[src/rtl/mul_sched.sv]
// Issue controller wrapping a pipelined 32x32 multiplier: credit-based accept, MULHSU correction, in-order response FIFO.
// Optional build macro MUL_SCHED_BYPASS_EN forwards a completion straight to the response port when the FIFO is empty.
module mul_sched #(
    parameter int TAG_W      = 4,
    parameter int FIFO_DEPTH = 4,
    parameter int MUL_LAT    = 4
) (
    input  logic             clk,
    input  logic             rstn,
    input  logic             flush,
    input  logic             req_valid,
    output logic             req_ready,
    input  logic [2:0]       req_funct3,
    input  logic [TAG_W-1:0] req_tag,
    input  logic [31:0]      req_s,
    input  logic [31:0]      req_t,
    output logic             resp_valid,
    input  logic             resp_ready,
    output logic [TAG_W-1:0] resp_tag,
    output logic [31:0]      resp_data,
    output logic             busy
);

    localparam int AW = $clog2(FIFO_DEPTH);
    localparam int OW = AW + 1;

    logic [OW-1:0]      outstanding_r;
    logic               accept_s;
    logic               pop_s;
    logic               push_s;
    logic               fifo_pop_s;
    logic               fifo_empty_s;
    logic               cpl_s;
    logic [31:0]        cpl_data_s;
    logic               is_signed_s;
    logic               hi_s;
    logic               msu_s;
    logic [31:0]        corr_s;
    logic               mul_done_s;
    logic [63:0]        mul_d_s;
    logic               unused_funct3_s;

    logic [MUL_LAT-1:0] sb_valid_r;
    logic [MUL_LAT-1:0] sb_hi_r;
    logic [TAG_W-1:0]   sb_tag_r  [MUL_LAT];
    logic [31:0]        sb_corr_r [MUL_LAT];

    logic [TAG_W-1:0]   fifo_tag_r  [FIFO_DEPTH];
    logic [31:0]        fifo_data_r [FIFO_DEPTH];
    logic [OW-1:0]      wr_ptr_r;
    logic [OW-1:0]      rd_ptr_r;

    assign unused_funct3_s = req_funct3[2];
    assign req_ready       = rstn && !flush && (outstanding_r < OW'(FIFO_DEPTH));
    assign accept_s        = req_valid && req_ready;
    assign busy            = (outstanding_r != {OW{1'b0}});

    // Decode the multiply flavour; MULHSU runs unsigned and subtracts rs2 when rs1 is negative.
    always_comb begin
        is_signed_s = 1'b0;
        hi_s        = 1'b1;
        msu_s       = 1'b0;
        case (req_funct3[1:0])
            2'b00:   hi_s = 1'b0;
            2'b01:   is_signed_s = 1'b1;
            2'b10:   msu_s = 1'b1;
            default: hi_s = 1'b1;
        endcase
        if (msu_s && req_s[31]) begin
            corr_s = req_t;
        end else begin
            corr_s = 32'h0000_0000;
        end
    end

    mul #(.LAT(MUL_LAT)) u_mul (
        .clk       (clk),
        .enable    (accept_s),
        .is_signed (is_signed_s),
        .s         (req_s),
        .t         (req_t),
        .completed (mul_done_s),
        .d         (mul_d_s)
    );

    // Sideband valid bits: the only pipeline state that must be reset or flushed.
    always_ff @(posedge clk or negedge rstn) begin
        if (!rstn) begin
            sb_valid_r <= {MUL_LAT{1'b0}};
        end else if (flush) begin
            sb_valid_r <= {MUL_LAT{1'b0}};
        end else begin
            sb_valid_r <= {sb_valid_r[MUL_LAT-2:0], accept_s};
        end
    end

    // Sideband payload travels alongside the multiplier; qualified by sb_valid_r.
    always_ff @(posedge clk) begin
        sb_hi_r      <= {sb_hi_r[MUL_LAT-2:0], hi_s};
        sb_tag_r[0]  <= req_tag;
        sb_corr_r[0] <= corr_s;
        for (int i = 1; i < MUL_LAT; i++) begin
            sb_tag_r[i]  <= sb_tag_r[i-1];
            sb_corr_r[i] <= sb_corr_r[i-1];
        end
    end

    assign cpl_s = sb_valid_r[MUL_LAT-1] && mul_done_s;

    // Select the result half and apply the MULHSU correction.
    always_comb begin
        if (sb_hi_r[MUL_LAT-1]) begin
            cpl_data_s = mul_d_s[63:32] - sb_corr_r[MUL_LAT-1];
        end else begin
            cpl_data_s = mul_d_s[31:0];
        end
    end

    // Response port: FIFO head, or the live completion when bypassing an empty FIFO.
    always_comb begin
        fifo_empty_s = (wr_ptr_r == rd_ptr_r);
        resp_valid   = !fifo_empty_s;
        resp_tag     = fifo_tag_r[rd_ptr_r[AW-1:0]];
        resp_data    = fifo_data_r[rd_ptr_r[AW-1:0]];
        push_s       = cpl_s;
`ifdef MUL_SCHED_BYPASS_EN
        if (fifo_empty_s && cpl_s) begin
            resp_valid = 1'b1;
            resp_tag   = sb_tag_r[MUL_LAT-1];
            resp_data  = cpl_data_s;
            push_s     = !resp_ready;
        end else begin
            push_s     = cpl_s;
        end
`endif
        pop_s      = resp_valid && resp_ready;
        fifo_pop_s = pop_s && !fifo_empty_s;
    end

    // FIFO pointers; credits guarantee a push never meets a full FIFO.
    always_ff @(posedge clk or negedge rstn) begin
        if (!rstn) begin
            wr_ptr_r <= {OW{1'b0}};
            rd_ptr_r <= {OW{1'b0}};
        end else if (flush) begin
            wr_ptr_r <= {OW{1'b0}};
            rd_ptr_r <= {OW{1'b0}};
        end else begin
            if (push_s) begin
                wr_ptr_r <= wr_ptr_r + OW'(1'b1);
            end
            if (fifo_pop_s) begin
                rd_ptr_r <= rd_ptr_r + OW'(1'b1);
            end
        end
    end

    // FIFO storage.
    always_ff @(posedge clk) begin
        if (push_s) begin
            fifo_tag_r[wr_ptr_r[AW-1:0]]  <= sb_tag_r[MUL_LAT-1];
            fifo_data_r[wr_ptr_r[AW-1:0]] <= cpl_data_s;
        end
    end

    // Outstanding credit counter covers both in-flight and buffered results.
    always_ff @(posedge clk or negedge rstn) begin
        if (!rstn) begin
            outstanding_r <= {OW{1'b0}};
        end else if (flush) begin
            outstanding_r <= {OW{1'b0}};
        end else begin
            case ({accept_s, pop_s})
                2'b10:   outstanding_r <= outstanding_r + OW'(1'b1);
                2'b01:   outstanding_r <= outstanding_r - OW'(1'b1);
                default: outstanding_r <= outstanding_r;
            endcase
        end
    end

endmodule

// Non-stallable pipelined multiplier; internals are deliberately unreset.
module mul #(
    parameter int LAT = 4
) (
    input  logic        clk,
    input  logic        enable,
    input  logic        is_signed,
    input  logic [31:0] s,
    input  logic [31:0] t,
    output logic        completed,
    output logic [63:0] d
);

    logic [31:0]    s_r;
    logic [31:0]    t_r;
    logic           sgn_r;
    logic [LAT-1:0] vld_r;
    logic [63:0]    prod_r [LAT-1];
    logic [63:0]    a_s;
    logic [63:0]    b_s;
    logic [63:0]    prod_s;

    // Extend operands to 64 bits so a single multiply covers signed and unsigned.
    always_comb begin
        if (sgn_r) begin
            a_s = {{32{s_r[31]}}, s_r};
            b_s = {{32{t_r[31]}}, t_r};
        end else begin
            a_s = {32'h0000_0000, s_r};
            b_s = {32'h0000_0000, t_r};
        end
        prod_s = a_s * b_s;
    end

    // Operand capture, product and delay stages.
    always_ff @(posedge clk) begin
        s_r       <= s;
        t_r       <= t;
        sgn_r     <= is_signed;
        vld_r     <= {vld_r[LAT-2:0], enable};
        prod_r[0] <= prod_s;
        for (int i = 1; i < LAT - 1; i++) begin
            prod_r[i] <= prod_r[i-1];
        end
    end

    assign completed = vld_r[LAT-1];
    assign d         = prod_r[LAT-2];

endmodule
[config.mk]
export PLATFORM = asap7
export DESIGN_NAME = mul_sched
export DESIGN_NICKNAME = d
export VERILOG_FILES = /design/src/rtl/mul_sched.sv
export SDC_FILE = /design/constraint.sdc
export NUM_CORES = 2
export LEC_CHECK = 0
export CORE_MARGIN = 1
export CORE_UTILIZATION = 45
export CORNER = WC
export CTS_BUF_LIST = BUFx8_ASAP7_75t_R
export CTS_CLUSTER_DIAMETER = 5
export CTS_CLUSTER_SIZE = 40
export DETAILED_ROUTE_END_ITERATION = 8
export DONT_BUFFER_PORTS = 1
export PLACE_DENSITY = 0.74
export SYNTH_ARGS = -nofsm -noshare
export SYNTH_HDL_FRONTEND = slang
export SYNTH_HIERARCHICAL = 1
export SYNTH_MINIMUM_KEEP_SIZE = 0
export SYNTH_SLANG_ARGS = --single-unit
[constraint.sdc]
# times in ps, capacitances in fF
create_clock -name clk -period 2400 [get_ports clk]
set_clock_uncertainty 10 [all_clocks]
set_input_delay 0 -clock clk [delete_from_list [all_inputs] [get_ports clk]]
set_output_delay 0 -clock clk [all_outputs]
set_load 0.5 [all_outputs]
## Yosys cells after proc, flatten, opt, wreduce, memory -nomap -nowiden

Memories as Yosys holds them, arrays and structs flattened.
Cells that the tools add are included.

- Bits in registers: 86
- Bits in writable memories: 480
- Output and inout bits: 39
- Word-level logic and storage cells: 56
- Memories: 5

- $add $sub $neg: 5
- Multipliers: 1
- Order comparisons: 1
- Eq/ne operators: 5
- Muxes and demuxes: 16
- Reductions and logical operators: 14

Memories:

| name | words | width | read ports | clocked after Yosys merged registers in | write ports | line | text |
|---|---|---|---|---|---|---|---|
| u_mul.prod_r | 3 | 64 | 3 | 0 | 3 | 200 | `logic [63:0] prod_r [LAT-1];` |
| fifo_data_r | 4 | 32 | 1 | 0 | 1 | 49 | `logic [31:0] fifo_data_r [FIFO_DEPTH];` |
| sb_corr_r | 4 | 32 | 4 | 0 | 4 | 46 | `logic [31:0] sb_corr_r [MUL_LAT];` |
| fifo_tag_r | 4 | 4 | 1 | 0 | 1 | 48 | `logic [TAG_W-1:0] fifo_tag_r [FIFO_DEPTH];` |
| sb_tag_r | 4 | 4 | 4 | 0 | 4 | 45 | `logic [TAG_W-1:0] sb_tag_r [MUL_LAT];` |

Operators with widths:

| kind | number |
|---|---|
| $mux W64 | 2 |
| $mul A64 B64 Y64 | 1 |
| $mux W32 | 2 |
| $sub A32 B32 Y32 | 1 |
| $mux W3 | 5 |
| $add A3 B1 Y3 const B | 3 |
| $logic_and A1 B1 Y1 | 7 |
| $pmux W3 S2 | 1 |
| $reduce_bool A3 Y1 | 2 |
| $mux W1 | 5 |
| $eq A2 B1 Y1 const B | 2 |
| $eq A2 B2 Y1 const B | 2 |
| $mux W4 | 1 |
| $reduce_bool A2 Y1 | 2 |
| $eq A3 B3 Y1 | 1 |
| $lt A3 B3 Y1 const B | 1 |
| $sub A3 B1 Y3 const B | 1 |
| $logic_not A1 Y1 | 2 |
| $logic_not A2 Y1 | 1 |

## Logic depth before layout (Yosys ltp)

- Depth after elaboration: 7
- Depth in mapped cells: 40
- Gate-level depth less buffers: 34

## Hierarchy

Netlist, hierarchy kept.

Modules (own cells, without submodules):

| module | times used | cells an instance | area each (um2) | seq. area each (um2) |
|---|---|---|---|---|
| mul | 1 | 6906 | 756.148 | 76.108 |
| mul_sched | 1 | 1495 | 200.285 | 90.075 |

## Least setup slack after synthesis

Ideal clock, no wire load.

- Kind: register to register
- Start: reg u_mul.sgn_r
- End: mem u_mul.prod_r[0][63]
- Library setup time: 28.3 ps
- Arrival time: 2147.5 ps
- Data required time: 2361.7 ps
- Path slack: 214.2 ps
- Stages on the path, launching flop included: 35
- Buffers on the path: 8
- Clock period less this slack: 2185.8 ps
- Cell sequence: DFFHQNx1 -> BUFx3 -> OR2x2 -> BUFx2 -> BUFx2 -> BUFx2 -> BUFx2 -> BUFx2 -> BUFx2 -> BUFx2 -> NOR2x1 -> INVx1 -> FAx1 -> FAx1 -> FAx1 -> FAx1 -> FAx1 -> INVx1 -> FAx1 -> INVx1 -> FAx1 -> INVx1 -> FAx1 -> FAx1 -> XNOR2x2 -> XNOR2x2 -> XNOR2x2 -> XNOR2x2 -> XNOR2x2 -> XNOR2x2 -> XNOR2x2 -> XNOR2x2 -> XNOR2x2 -> XNOR2x2 -> XNOR2x2

RTL lines:

| what | line | text |
|---|---|---|
| start: declaration | 198 | `logic sgn_r;` |
| start signal: assignment | 221 | `sgn_r <= is_signed;` |
| end: declaration | 200 |  |

==> impl_metrics.tcl <==
set metrics [dict create \
    num_rows 170 \
    fin_tns_setup_ps 0 \
    grt.busiest_layer "M2" \
    seq_area_um2 167 \
    drcViolationCount 0 \
    cts_hold_buf 617 \
    wl_um 21500 \
    maxCapViolCount 0 \
    dieHeight_um 48.1 \
    worstPathRequired_ps 2524 \
    slew_headroom_pct 15.5 \
    die_width_um 48.1 \
    layout.nets 10000 \
    multi_input_area_um2 646 \
    r2r-start "u_mul/sgn_r" \
    async_flop_share_pct 2.30 \
    root_buffer "BUFx8" \
    worstMarginPinSlew_ps 270 \
    finalSetupViolations 0 \
    ys_warn_count 34 \
    yosys_register_bits 566 \
    grt_use_m3_pct 23.7 \
    synth.cell_area_um2 956 \
    ios 115 \
    firstDrtPassIters 6 \
    synthTopCellsByArea "FAx1, DFFHQNx1, INVx1" \
    synth_area_leader_cell "FAx1" \
    drt_iter0_markers 1713 \
    hpwl_um 17300 \
    rrSetupSlack_ps 192 \
    critPathKind "register to register" \
    post-cts-setup-buffers 0 \
    worst_setup_path_end_kind "register" \
    fillers 9670 \
    gp_congestion 0.652 \
    drv_slew 0 \
    finalHoldViolCount 0 \
    hold_end "u_mul/t_r[14]" \
    r2r_end "u_mul/prod_r[0][61]" \
    period_share_pct 92.0 \
    worstHoldStart "req_t[14]" \
    start_util_pct 45.2 \
    ys_seq_area_share_pct 17.4 \
    use_m2_pct 24.9 \
    clk_latency_ps 154 \
    critPathMaxFanout 20 \
    coreArea_um2 2110 \
    critical_path_arrival_ps 2333 \
    holdWs_ps 15.1 \
    synth_common_cells "INVx1, FAx1, NOR2x1" \
    place_area_um2 946 \
    reg2reg_depth 27 \
    cts_resized 0 \
    die_area_um2 2310 \
    grt_pass1_vias 61700 \
    grt_pass1_wl_um 33500 \
    synth_top_cell_area_share_pct 26.3 \
    syn_to_final_growth_pct 6.61 \
    gr-total-overflow 0 \
    via_count 63100 \
    drt-wirelength-per-cell_um 2.34 \
    whs_path_depth 7 \
    h-tree-depth 2 \
    drive_gt1_share_pct 29.6 \
    cts_buffers 59 \
    yosysUniqueCellTypes 50 \
    cts_tree "built" \
    insertedDiodeCount 0 \
    grt_usage_pct 11.3 \
    crit_path_start_kind "register" \
    numPortBuffers 0 \
    use_m4_pct 4.84 \
    fin_area_um2 1020 \
    cts_max_path_buffers 3 \
    clkTransAtPathRegs_ps 40 \
    min_path_type "input port to register" \
    synth_flop_cell "DFFHQNx1" \
    grt_max_degree 56 \
    synthMostInstantiatedCell "INVx1" \
    drt-vias-per-instance 6.85 \
    period_needed_ps 2208 \
    fmax_ghz 0.453 \
    ant_nets 0 \
    syn-instance-count 8401 \
    grt_setup_unrepaired "no" \
    syn_area_per_cell_um2 0.114 \
    status "finished, final reports clean" \
    cts.sinks 566 \
]
## state kept, by name, summed over array words and instances, names as in the netlist
register       cells
u_mul/vld_r        4
u_mul/sgn_r        1
fifo_tag_r        16
wr_ptr_r           3
u_mul/t_r         32
outstanding_r      3
sb_tag_r          16
sb_valid_r         4
u_mul/s_r         32
rd_ptr_r           3
u_mul/prod_r     192
sb_corr_r        128
sb_hi_r            4
fifo_data_r      128
## per-stage QoR
step	worst slack (ps)	std cells	utilization [%]
final	192	9212	48.2
after global routing	129	9212	48.2
after CTS	244	9211	48.2
after detailed placement	264	8483	44.7
after global placement	281	8483	44.7
after floorplan	214	8413	-
## area by class of cell
| class | instances | share of cell area (%) |
|---|---|---|
| sequential | 566 | 16.4 |
| inverter | 2537 | 10.9 |
| clock buffer | 59 | 1.01 |
| timing repair buffer | 717 | 5.30 |
| clock inverter | 52 | 1.79 |
| multi-input combinational | 4842 | 63.3 |
| tie | 13 | 0.0558 |
| tap | 426 | 1.22 |
## how the worst max path moves through the flow
stage                start             endpoint  slack [ps]  cells past startpoint
5_1_grt        u_mul/sgn_r  u_mul/prod_r[0][61]         129                     27
6_report       u_mul/sgn_r  u_mul/prod_r[0][61]         192                     27
2_1_floorplan  u_mul/sgn_r  u_mul/prod_r[0][63]         214                     34
3_5_place_dp   u_mul/sgn_r  u_mul/prod_r[0][61]         264                     29
4_1_cts        u_mul/sgn_r  u_mul/prod_r[0][61]         244                     29
3_3_place_gp   u_mul/sgn_r  u_mul/prod_r[0][61]         281                     31
## worst max-delay path, cell delays in order, from the launching register on
cell and delay (ps):
DFFHQNx3 167, OR2x2 120, BUFx2 86, NOR2x1 46, FAx1 55, MAJx2 58, INVx1 68, FAx1 87
FAx1 148, BUFx2 56, INVx1 79, FAx1 143, XNOR2x2 76, XNOR2x2 48, FAx1 74, INVx1 32
FAx1 68, INVx1 30, FAx1 67, INVx1 30, FAx1 209, XOR2x2 94, AND4x1 71, INVx1 21
OR3x1 53, OA211x2 57, OA211x2 57, OR4x1 58
## layer usage
metal | share of wire, % | vias up | wire length [um]
M2 | 30 | 35800 | 6460
M7 | 0.079 | - | 17
M3 | 50 | 5004 | 10800
M4 | 17 | 430 | 3680
M6 | 0.13 | 2 | 27
M5 | 2.5 | 28 | 540
M1 | - | 21800 | -
## cells in the final DEF (no fill, tap or decap), drive strengths merged, types with 63 or more instances in the layout
master  synthesis  layout
INV          2537    2550
OR3           116     116
OR2           267     267
XNOR2         493     493
FA           1231    1231
AND2          241     241
NOR2         1110    1110
MAJ           222     222
AND3           88      88
XOR2          238     238
NAND2         144     144
BUF           455     776
DFFHQN        553     553
OA21          143     143
AO21          249     249
OAI21          70      70
OA211          63      63
## logic make-up (layout without fill, tap and decap cells)
kind of cell / count (synthesis) / after routing / synth area share [%]
compound gates: 638 / 638 / 7.27
xor+xnor: 731 / 731 / 12.3
fa+ha+maj: 1453 / 1453 / 29.3
buf+inv: 2992 / 3365 / 15.1
flops: 566 / 566 / 17.4
other cells: 1 / 13 / 0.00457
simple gates: 2020 / 2020 / 18.7
Power is left out: the tool's default activity adds up to more than one toggle a clock period on the data nets, which glitch-free logic cannot reach.
